## config.mk

```make
export PLATFORM = asap7
export DESIGN_NAME = ibuf_offset_cal
export DESIGN_NICKNAME = d
export VERILOG_FILES = /design/src/rtl/ibuf_offset_cal.sv
export SDC_FILE = /design/constraint.sdc
export NUM_CORES = 1
export LEC_CHECK = 0
export ABC_AREA = 1
export BUFFER_PORTS_ARGS = -buffer_cell BUFx2_ASAP7_75t_R
export CELL_PAD_IN_SITES_DETAIL_PLACEMENT = 2
export CELL_PAD_IN_SITES_GLOBAL_PLACEMENT = 2
export CORE_ASPECT_RATIO = 0.8
export CORE_MARGIN = 0.75
export CORE_UTILIZATION = 43
export CORNER = TC
export CTS_CLUSTER_SIZE = 16
export DETAILED_ROUTE_END_ITERATION = 8
export GPL_TIMING_DRIVEN = 0
export MAX_ROUTING_LAYER = M5
export PLACE_DENSITY_LB_ADDON = 0.1
export REMOVE_ABC_BUFFERS = 1
export SLEW_MARGIN = 20
export SYNTH_ARGS = -nofsm -noshare
export SYNTH_HDL_FRONTEND = slang
export SYNTH_SLANG_ARGS = --single-unit
```

## constraint.sdc

```tcl
# times in ps, capacitances in fF
create_clock -name clk -period 770 [get_ports clk]
set_clock_uncertainty 15 [all_clocks]
set_input_delay 38.5 -clock clk [delete_from_list [all_inputs] [get_ports clk]]
set_output_delay 38.5 -clock clk [all_outputs]
set_load 1 [all_outputs]
```

## src/rtl/ibuf_offset_cal.sv

```systemverilog
// ibuf_offset_cal: offset-trim calibration sequencer for one differential input
// buffer. It sweeps the sign-magnitude trim code from -7 to +7 and
// majority-samples the synchronized buffer output at each code. The first code
// whose majority reads high becomes the calibrated code.
// Optional build macro IBUF_CAL_REFINE_EN: on a trip, pick whichever of the
// tripping code and its predecessor sampled closest to a 50% ones ratio.
module ibuf_offset_cal #(
  parameter int unsigned SETTLE_CYCLES = 8,
  parameter int unsigned SAMPLE_COUNT  = 16
) (
  input  logic       clk,
  input  logic       rst_n,
  input  logic       start,
  input  logic       abort,
  input  logic       o_in,
  output logic [3:0] osc,
  output logic [1:0] osc_en,
  output logic       busy,
  output logic       done,
  output logic [3:0] cal_code,
  output logic       cal_valid,
  output logic       cal_err
);

  localparam int unsigned CNT_MAX = (SETTLE_CYCLES > SAMPLE_COUNT) ? SETTLE_CYCLES : SAMPLE_COUNT;
  localparam int unsigned CW      = $clog2(CNT_MAX + 1);
  localparam logic [CW-1:0] SET_LAST = CW'(SETTLE_CYCLES - 1);
  localparam logic [CW-1:0] SMP_LAST = CW'(SAMPLE_COUNT - 1);

  typedef enum logic [2:0] {
    ST_IDLE,
    ST_SETTLE,
    ST_SAMPLE,
    ST_EVAL,
    ST_DONE
  } state_t;

  state_t             state, state_nx;
  logic [1:0]         sync_q;
  logic [CW-1:0]      cnt;
  logic [7:0]         ones;
  logic signed [3:0]  s;
  logic               active;
  logic               trip;
  logic [3:0]         trip_code;

  // Sign-magnitude trim code for sweep index v; zero maps to positive zero.
  function automatic logic [3:0] code_of(input logic signed [3:0] v);
    logic signed [3:0] m;
    m = -v;
    if (v < 0) return {1'b0, m[2:0]};
    else       return {1'b1, v[2:0]};
  endfunction

`ifdef IBUF_CAL_REFINE_EN
  logic [7:0] prev_ones;

  // Distance of a ones count from the ideal 50% point.
  function automatic logic [7:0] dist_half(input logic [7:0] x);
    logic [7:0] half;
    half = 8'(SAMPLE_COUNT / 2);
    return (x > half) ? (x - half) : (half - x);
  endfunction
`endif

  assign active = (state == ST_SETTLE) || (state == ST_SAMPLE) || (state == ST_EVAL);
  assign trip   = ({1'b0, ones} << 1) > 9'(SAMPLE_COUNT);

  // Result code for a trip; refinement may step back to the previous code.
  always_comb begin
    trip_code = code_of(s);
`ifdef IBUF_CAL_REFINE_EN
    if (dist_half(prev_ones) < dist_half(ones)) trip_code = code_of(s - 4'sd1);
`endif
  end

  // Two-flop synchronizer for the asynchronous buffer output.
  always_ff @(posedge clk or negedge rst_n) begin
    if (!rst_n) sync_q <= '0;
    else        sync_q <= {sync_q[0], o_in};
  end

  // State register.
  always_ff @(posedge clk or negedge rst_n) begin
    if (!rst_n) state <= ST_IDLE;
    else        state <= state_nx;
  end

  // Next-state logic and Moore outputs.
  always_comb begin
    state_nx = state;
    osc      = cal_code;
    osc_en   = 2'b00;
    busy     = 1'b0;
    done     = 1'b0;
    if (active) begin
      osc    = code_of(s);
      osc_en = 2'b11;
      busy   = 1'b1;
    end
    unique case (state)
      ST_IDLE:   if (start) state_nx = ST_SETTLE;
      ST_SETTLE: if (abort) state_nx = ST_IDLE;
                 else if (cnt == SET_LAST) state_nx = ST_SAMPLE;
      ST_SAMPLE: if (abort) state_nx = ST_IDLE;
                 else if (cnt == SMP_LAST) state_nx = ST_EVAL;
      ST_EVAL:   if (abort) state_nx = ST_IDLE;
                 else if (trip || (s == 4'sd7)) state_nx = ST_DONE;
                 else state_nx = ST_SETTLE;
      ST_DONE: begin
        done     = 1'b1;
        state_nx = ST_IDLE;
      end
      default:   state_nx = ST_IDLE;
    endcase
  end

  // Sweep counters, sample accumulation and result latching.
  always_ff @(posedge clk or negedge rst_n) begin
    if (!rst_n) begin
      cnt       <= '0;
      ones      <= '0;
      s         <= '0;
      cal_code  <= 4'b1000;
      cal_valid <= 1'b0;
      cal_err   <= 1'b0;
`ifdef IBUF_CAL_REFINE_EN
      prev_ones <= '0;
`endif
    end else if (active && abort) begin
      // Abort outranks any evaluation result in the same cycle.
      cnt       <= '0;
      ones      <= '0;
      cal_valid <= 1'b0;
      cal_err   <= 1'b1;
    end else begin
      unique case (state)
        ST_IDLE: if (start) begin
          s    <= -4'sd7;
          cnt  <= '0;
          ones <= '0;
        end
        ST_SETTLE: begin
          if (cnt == SET_LAST) begin
            cnt  <= '0;
            ones <= '0;
          end else begin
            cnt <= cnt + 1'b1;
          end
        end
        ST_SAMPLE: begin
          if (sync_q[1] == 1'b1) ones <= ones + 8'd1;
          if (cnt == SMP_LAST) cnt <= '0;
          else                 cnt <= cnt + 1'b1;
        end
        ST_EVAL: begin
          if (trip && (s == -4'sd7)) begin
            cal_code  <= 4'b0111;
            cal_valid <= 1'b0;
            cal_err   <= 1'b1;
          end else if (trip) begin
            cal_code  <= trip_code;
            cal_valid <= 1'b1;
            cal_err   <= 1'b0;
          end else if (s == 4'sd7) begin
            cal_code  <= 4'b1111;
            cal_valid <= 1'b0;
            cal_err   <= 1'b1;
          end else begin
            s <= s + 4'sd1;
`ifdef IBUF_CAL_REFINE_EN
            prev_ones <= ones;
`endif
          end
        end
        default: ;
      endcase
    end
  end

endmodule

```

After elaboration in Yosys (flattened, before gate mapping)
Index checks and enable logic that the tools add are counted.

cells by class
  reduce and logical (&&, ||, !) cells = 17
  equality and inequality tests = 17
  bitwise gates (word level) = 1
  order comparisons = 2
  mux-type cells = 41
  $add $sub $neg = 4

operators with widths
  cell                                                                           number
  4-bit 2-to-1 mux                                                               9
  8-bit 2-to-1 mux                                                               4
  8-bit case mux with 3 select lines                                             1
  3-bit 2-to-1 mux                                                               7
  5-bit 2-to-1 mux                                                               4
  5-bit case mux with 3 select lines                                             1
  1-bit 2-to-1 mux                                                               12
  3-bit case mux with 4 select lines                                             1
  9-bit by 5-bit > comparator with 1-bit output (second input constant)          1
  3-bit by 2-bit != test with 1-bit output (second input constant)               3
  8-bit by 1-bit adder with 8-bit output (second input constant)                 1
  4-bit equality test (second input constant)                                    2
  2-bit != test (second input constant)                                          4
  4-bit case mux with 2 select lines                                             1
  4-bit nonzero test                                                             2
  3-bit by 2-bit equality test with 1-bit output (second input constant)         2
  3-bit AND reduction                                                            2
  6-bit AND reduction                                                            1
  5-bit by 1-bit adder with 5-bit output (second input constant)                 1
  5-bit by 3-bit equality test with 1-bit output (second input constant)         1
  5-bit by 4-bit equality test with 1-bit output (second input constant)         1
  4-bit by 2-bit adder with 4-bit output (second input constant)                 1
  4-bit by 1-bit less-than comparator with 1-bit output (second input constant)  1
  2-bit AND reduction                                                            2
  other kinds (13)                                                               17

word-level totals
  register bits after elaboration = 28
  output and inout bits = 14
  word-level logic and storage cells = 90
  input bits = 5

Logic depth before layout (Yosys ltp)
Gate-level depths: netlist (run 1).

  depth after elaboration = 6
  mapped depth = 9
  gate-level depth less buffers = 8

Worst setup path before layout (run 1)
OpenSTA, ideal clock, no wires.

  path type = register to register
  from = register state[2]
  to = register ones[6]
  setup time = 21.0 ps
  cell stages (with the launch flop) = 9
  clock period less this slack = 279.1 ps
  data required time = 734.0 ps
  slack = 490.9 ps
  data arrival time = 243.1 ps
  buffers on the path = 1
  cells stage by stage = DFFASRHQNx1 > BUFx12f > OAI21x1 > INVx2 > OAI21x1 > NOR2x1 > AOI21x1 > NOR2x1 > NOR2x2

on the way
  word-level cells in the longest chain between the ends = 6
  elaborated cells between the ends (all ways) = 14
  those cells by class = eq/ne (6); mux (2); reduce/logical (6)

ends and longest elaborated chain
  what                                                                                                              line     source
  from (decl)                                                                                                       38       state_t state, state_nx;
  from (signal assigned)                                                                                            86       else state <= state_nx;
  3-bit by 1-bit equality test with 1-bit output or 3-bit by 2-bit equality test with 1-bit output (tied branches)  66, 137
  1-bit logical OR (2 in series)                                                                                    66       assign active = (state == ST_SETTLE) || (state == ST_SAMPLE) || (state == ST_EVAL);
  1-bit logical AND                                                                                                 130      end else if (active && abort) begin
  3-bit by 1-bit != test with 1-bit output (no line) (tied with other cells)                                        --
  4-bit AND reduction (no line)                                                                                     --
  to (signal assigned)                                                                                              152      if (sync_q[1] == 1'b1) ones <= ones + 8'd1;
  to (decl)                                                                                                         41       logic [7:0] ones;

Several ways; a longest one is shown, not always the timed one.
A chain may end at the register's enable or synchronous reset.

Worst setup path in the final report (run 1)
  from = register state[1]
  to = output port osc[1]

on the way
  word-level cells in the longest chain between the ends = 4
  elaborated cells between the ends (all ways) = 6
  those cells by class = eq/ne (3); mux (1); reduce/logical (2)

ends and longest elaborated chain
  what                                                                                                              line  source
  3-bit by 1-bit equality test with 1-bit output or 3-bit by 2-bit equality test with 1-bit output (tied branches)  66
  1-bit logical OR                                                                                                  66
  1-bit logical OR *                                                                                                66
  4-bit 2-to-1 mux *                                                                                                96    if (active) begin
  to (decl)                                                                                                         16    output logic [3:0] osc,

Mark *: on every way between the ends. The rest lies on a longest branch, timed or not.

==> results of run 1 <==
flip-flops by register name, summed over array words and instances, names as in the netlist:
| signal | count |
|---|---|
| cal_err | 1 |
| state | 3 |
| cnt | 5 |
| sync_q | 2 |
| ones | 8 |
| cal_code | 4 |
| cal_valid | 1 |
| s | 4 |
cell families (layout without fill, tap and decap cells):
| group | Yosys count | in the layout | synth area share, % |
|---|---|---|---|
| flops | 28 | 28 | 36.3 |
| compound gates | 58 | 58 | 21.9 |
| xor+xnor | 5 | 5 | 2.74 |
| buf+inv | 49 | 68 | 9.93 |
| simple gates | 84 | 84 | 28.9 |
| other cells | 1 | 28 | 0.150 |
worst min-delay path, stage by stage:
cell and delay [ps]:
BUFx2_ASAP7_75t_R 23, OAI21x1_ASAP7_75t_R 23, OAI21x1_ASAP7_75t_R 9
placed cells by master (no fill, tap or decap), types with 8 or more instances in the layout:
| master | netlist | layout |
|---|---|---|
| INVx1_ASAP7_75t_R | 36 | 36 |
| OAI21x1_ASAP7_75t_R | 28 | 28 |
| DFFASRHQNx1_ASAP7_75t_R | 28 | 28 |
| TIEHIx1_ASAP7_75t_R | 1 | 28 |
| BUFx2_ASAP7_75t_R | 3 | 27 |
| NOR2x1_ASAP7_75t_R | 26 | 26 |
| NAND2x1_ASAP7_75t_R | 23 | 23 |
| AO21x1_ASAP7_75t_R | 14 | 14 |
| AOI21x1_ASAP7_75t_R | 13 | 13 |
| AND2x2_ASAP7_75t_R | 8 | 8 |
where the power goes:
part | switching (mW) | leakage, nW | total, mW | internal, mW
sequential | 0.0139 | 4.52 | 0.0566 | 0.0427
combinational | 0.0718 | 17.5 | 0.122 | 0.0507
clock | 0.0135 | 0.443 | 0.0219 | 0.00842
total | 0.0992 | 22.4 | 0.201 | 0.102
layer usage:
layer  vias to the layer above  track usage [%]  part of all wire, %
M1                         774                -                    -
M2                        1125             17.0                   42
M3                          53             17.7                   52
M4                           9             2.08                  4.9
M5                           0             1.41                  1.2
M6                           0                -                    0
M7                           -                -                    0
stage by stage:
stage	setup slack, ps	std cells
CTS	396	325
finish	401	325
detailed placement	440	315
global route	385	325
global placement	442	315
floorplan	471	243
final cells by class:
| cell class | instances | area (µm²) |
|---|---|---|
| tie | 28 | 1.22 |
| multi-input combinational | 147 | 15.7 |
| timing repair buffer | 24 | 1.75 |
| fill | 489 | 33.9 |
| sequential | 28 | 10.6 |
| inverter | 40 | 1.81 |
| clock buffer | 4 | 0.394 |
| tap | 54 | 1.57 |
path summary, 6_finish.rpt:
path	startpoint	end	depth (start not counted)
max in group asynchronous	rst_n	ones[6]	4
min	abort	state[0]	3
max	state[1]	osc[1]	6
max reg2reg	state[2]	ones[6]	6
min in group asynchronous	rst_n	sync_q[0]	3
min reg2reg	sync_q[0]	sync_q[1]	1
==> qor.yml, run 1 <==
global_routing:
  first_global_vias: 1945
  grt_pass1_wl_um: 930
  maximum_number_of_pins_on_one_net_before_global_route_repair: 23
  total_routing_usage_reported_by_global_routing_pct: 10.3
  grt_overflow_total: 0
routing:
  wl_m2_um: 237
  wl_per_cell_um: 1.75
  initialDrtViolationCount: 40
  detail_route.vias_per_cell: 6.03
  m3WireLength_um: 298
  drt_drc_violations_left: 0
  drtAntennaViolNets: 0
  num_vias: 1961
  drt_pass1_iterations: 3
  routed_length_on_m4_um: 28
  finalWirelength_um: 570
logic_synthesis:
  postSynthCellCount: 225
  yosysTopAreaCellShare_pct: 36.3
  postSynth.topFlopCell: "DFFASRHQNx1_ASAP7_75t_R"
  postSynthRegisterBits: 28
  syn-mean-instance-area_um2: 0.130
  synth.most_common_cell: "INVx1_ASAP7_75t_R"
  synth_async_sr_flop_share_pct: 100
  ys_top_cells_by_area: "DFFASRHQNx1_ASAP7_75t_R (36%), OAI21x1_ASAP7_75t_R (11%), NOR2x1_ASAP7_75t_R (7.8%)"
  synth.lib_cells_used.distinct: 30
  netlist.top_cell.by_area: "DFFASRHQNx1_ASAP7_75t_R"
  synth_sequential_area_ratio_pct: 36.3
  synthesis.area_um2: 29.2
  yosysWarnings: 1
  ys_top_cells_by_count: "INVx1_ASAP7_75t_R (36), DFFASRHQNx1_ASAP7_75t_R (28), OAI21x1_ASAP7_75t_R (28)"
worst_setup_path:
  required_ps: 717
  critical_path.n_buffers_inverters: 2
  cell_at_the_slowest_stage_of_the_critical_path: "DFFASRHQNx1_ASAP7_75t_R"
  startpoint_type: "flop"
  timing.critical_path.max_delay_family: "flip-flops"
  timing.setup.critical_path_class: "reg2out"
  setup.reg_to_reg.worst_slack_ps: 430
  critPathMaxStageDelay_ps: 103
  worst_path_fanout_max: 7
  timing.critical_path.arrival_ps: 315
  crit_path_cell_trace: "NAND2x2, AND2x2, INVx1, NOR2x1, AO21x1, BUFx2"
  end_kind: "output port"
clock_tree:
  cts.sinks: 28
  postCtsSetupRepairBufs: 0
  cts.reportedPaths.clkPinSlew_ps: 48
  tritoncts: "built"
  cts_resized: 0
  cts_htree_levels: 1
  postCtsHoldBufs: 6
  clockRootBuffer: "BUFx2_ASAP7_75t_R"
  number_of_buffers_on_the_longest_clock_path: 2
  cts_inserted_buffers: 3
  clk_latency_ps: 54
placed_design:
  globalplace.congestion: 0.587
  port_buffers: 18
  dp_hpwl_um: 444
  placement.cell_area_um2: 32.2
sta:
  final.setup.tns_ps: 0
  slew_viol_final: 0
  fmax_ghz: 2.71
  rsz0062_at_grt: "no"
  tightestPinTransition_ps: 131
  fin_hold_ws_ps: 4.18
  normalized_max_slew_margin_pct: 59.1
  setup_viol: 0
  timing.final.hold_violations: 0
  finalCritPeriodShare_pct: 47.9
  post-route-min-period_ps: 369
floorplanning:
  core-area_um2: 66.9
  die_width_um: 10.7
  die_y_um: 8.87
  start_util_pct: 43.7
  core.rowCount: 27
  ios: 19
  design.die.area_um2: 95.1
power:
  leakagePower_nw: 22.4
  power.density_cell_area_nw_per_um2: 6090
  ir_drop_v: 0.00184
  p_total_mw: 0.201
min_path:
  worst_hold_path_type: "in2reg"
finish:
  post-route-util_pct: 49.3
  nets: 277
  areaGrowthSynthToFinish_pct: 13.0
  layout-drive-gt1-share_pct: 20.7
  finalInstanceArea_um2: 33.0
  antenna_cells: 0
run_status:
  outcome: "complete, no violations"
flow_run:
  max_cap_viol_count: 0
Power figures use the tool's default switching activity.
==> inputs of run 2 (changes only) <==
--- a/config.mk
+++ b/config.mk
@@ -11,7 +11,7 @@
 export CELL_PAD_IN_SITES_GLOBAL_PLACEMENT = 2
 export CORE_ASPECT_RATIO = 0.8
 export CORE_MARGIN = 0.75
-export CORE_UTILIZATION = 43
+export CORE_UTILIZATION = 36
 export CORNER = TC
 export CTS_CLUSTER_SIZE = 16
 export DETAILED_ROUTE_END_ITERATION = 8
==> constraint.sdc (replaced) <==
# times in ps, capacitances in fF
create_clock -name clk -period 310 [get_ports clk]
set_clock_uncertainty 15 [all_clocks]
set_input_delay 15.5 -clock clk [delete_from_list [all_inputs] [get_ports clk]]
set_output_delay 15.5 -clock clk [all_outputs]
set_load 1 [all_outputs]
==> run 2 against run 1 <==
  * Die area grew 16%
  * Clock power grew 110%
  * First-iteration DRC count shrank 43%
  * Power grew to 2.6 times the previous value
  * Non-clock buffer count grew 17
  * Routed wire length shrank 2.6%
  * Via count is essentially flat
  * Hold slack lost 0.87 ps
  * Design area grew 4.5%
  * Critical endpoint is now s[3]
  * Largest cell class unchanged
==> qor.yml, run 2 (same netlist as run 1, synthesis figures left out) <==
run_status:
  outcome: "complete, no violations"
clock_tree:
  tritoncts: "built"
  number_of_buffers_on_the_longest_clock_path: 2
  cts_htree_levels: 1
  clockRootBuffer: "BUFx2_ASAP7_75t_R"
  cts_inserted_buffers: 3
  cts.reportedPaths.clkPinSlew_ps: 54
  cts.sinks: 28
  clk_latency_ps: 56
worst_setup_path:
  worst-r2r-cell-count: 8
  cell_at_the_slowest_stage_of_the_critical_path: "DFFASRHQNx1_ASAP7_75t_R"
  required_ps: 335
  startpoint_type: "flop"
  timing.critical_path.arrival_ps: 324
  cpMostUsedCell: "OAI21x1_ASAP7_75t_R"
  timing.setup.critical_path_class: "reg2reg"
  worst_path_fanout_max: 7
  worstSetupPathDepth: 8
  critical_path.n_buffers_inverters: 3
  end_kind: "flop"
  critPathMaxStageDelay_ps: 79
  crit_path_cell_trace: "BUFx3, INVx1, AND3x2, OAI21x1, OAI21x1, AND2x4, INVx2, OAI21x1"
  timing.critical_path.max_delay_family: "flip-flops"
global_routing:
  grt_pass1_wl_um: 917
  maximum_number_of_pins_on_one_net_before_global_route_repair: 29
  first_global_vias: 1928
  total_routing_usage_reported_by_global_routing_pct: 8.45
  grt_overflow_total: 0
finish:
  layout_commonest_cell: "INVx1_ASAP7_75t_R"
  nets: 294
  final_cell_mix: "INVx1_ASAP7_75t_R (35), BUFx2_ASAP7_75t_R (34), OAI21x1_ASAP7_75t_R (28), DFFASRHQNx1_ASAP7_75t_R (28), TIEHIx1_ASAP7_75t_R (28)"
  area.sequential_um2: 10.6
  registers.top_by_ff_count: "ones"
  layout-drive-gt1-share_pct: 26.0
  number_of_flip_flops_under_the_largest_register_name: 8
  antenna_cells: 0
  areaGrowthSynthToFinish_pct: 18.1
  fillers: 545
  biggestRegsByFlops: "ones x8, cnt x5"
  area_taken_by_multi_input_logic_gates_um2: 15.7
sta:
  final.setup.tns_ps: 0
  rsz0062_at_grt: "no"
  tightestPinTransition_ps: 128
  post-route-min-period_ps: 299
  postLayoutSetupSlackWorst_ps: 11.3
  timing.final.hold_violations: 0
  slew_viol_final: 0
  setup_viol: 0
  fmax_ghz: 3.35
  finalCritPeriodShare_pct: 96.3
  normalized_max_slew_margin_pct: 60.1
floorplanning:
  die_y_um: 9.56
  core-area_um2: 78.6
  ios: 19
  core.rowCount: 29
  start_util_pct: 37.2
  die_width_um: 11.6
  design.die.area_um2: 111
routing:
  finalWirelength_um: 555
  m3WireLength_um: 272
  wl_m2_um: 254
  highest-signal-layer: "M5"
  drtAntennaViolNets: 0
  initialDrtViolationCount: 23
  routed_length_on_m4_um: 23
  num_vias: 1960
  wl_per_cell_um: 1.60
  detail_route.vias_per_cell: 5.66
  drt_pass1_iterations: 2
  drt_drc_violations_left: 0
flow_run:
  max_cap_viol_count: 0
min_path:
  worst_hold_path_type: "in2reg"
  whs_path_depth: 6
placed_design:
  dp_hpwl_um: 426
  place_worst_setup_slack_ps: -18.5
  port_buffers: 18
  globalplace.congestion: 0.583
power:
  ir_drop_v: 0.00420
  power.density_cell_area_nw_per_um2: 15100
  leakagePower_nw: 24.3
-- run 2: changes by cell type in the layout (fill, tap and decap cells not counted), sizes merged --
cell / previous run / this run
BUF: 28 / 44
INV: 40 / 41
-- run 2: worst paths after layout --
kind | from | end | slack, ps
max | state[1] | s[3] | 11
min | start | cnt[1] | 3
max reg2reg | state[1] | s[3] | 11
min reg2reg | sync_q[0] | sync_q[1] | 31
max in group asynchronous | rst_n | cal_code[3] | 212
min in group asynchronous | rst_n | ones[0] | 6
-- run 2: metrics by stage --
stage	cell area, µm²	util (%)	std cells	power, mW	hold WS, ps
after floorplan	29.3	-	243	0.390	-26.2
after global placement	32.3	41.1	319	0.446	5.98
after detailed placement	32.3	41.1	319	0.448	5.98
after CTS	34.1	43.4	342	0.516	2.20
after global routing	34.5	43.9	346	0.547	3.86
final	34.5	43.9	346	0.521	3.31
-- run 2: where the power goes --
group,switching [mW],internal [mW],leakage [nW],total [mW]
logic,0.192,0.151,19.5,0.344
clock network,0.0349,0.0116,0.281,0.0464
registers,0.0246,0.106,4.52,0.131
-- run 2: worst register-to-register path, delay by kind of cell, from the launching register on --
kind / cells / stage delay, ps
AOI/OAI and AO/OA: 3 / 65
buffers and inverters: 3 / 57
DFF: 1 / 79
and+or+nand+nor: 2 / 70
-- run 2: routing by layer --
metal,vias to the layer above,global-route usage [%]
M7,-,-
M6,0,-
M5,0,0.938
M4,5,1.84
M3,38,13.5
M2,1109,15.1
M1,808,-
-- run 2: repair_timing --
action / CTS / global route
hold buffers: 13 / 0
hold endpoints to repair: 37 / 0
pin swaps: 1 / 1
setup buffers: 6 / 4
resized for setup: 1 / 1
endpoints found under the setup margin: 20 / 6
-- run 2: cell type report --
type,count,share of cell area [%]
Inverter,40,5.28
Tap cell,58,4.90
Sequential cell,28,30.8
Multi-Input combinational cell,147,45.4
Tie cell,28,3.55
Clock buffer,3,0.634
Timing Repair Buffer,41,9.25
Clock inverter,1,0.211
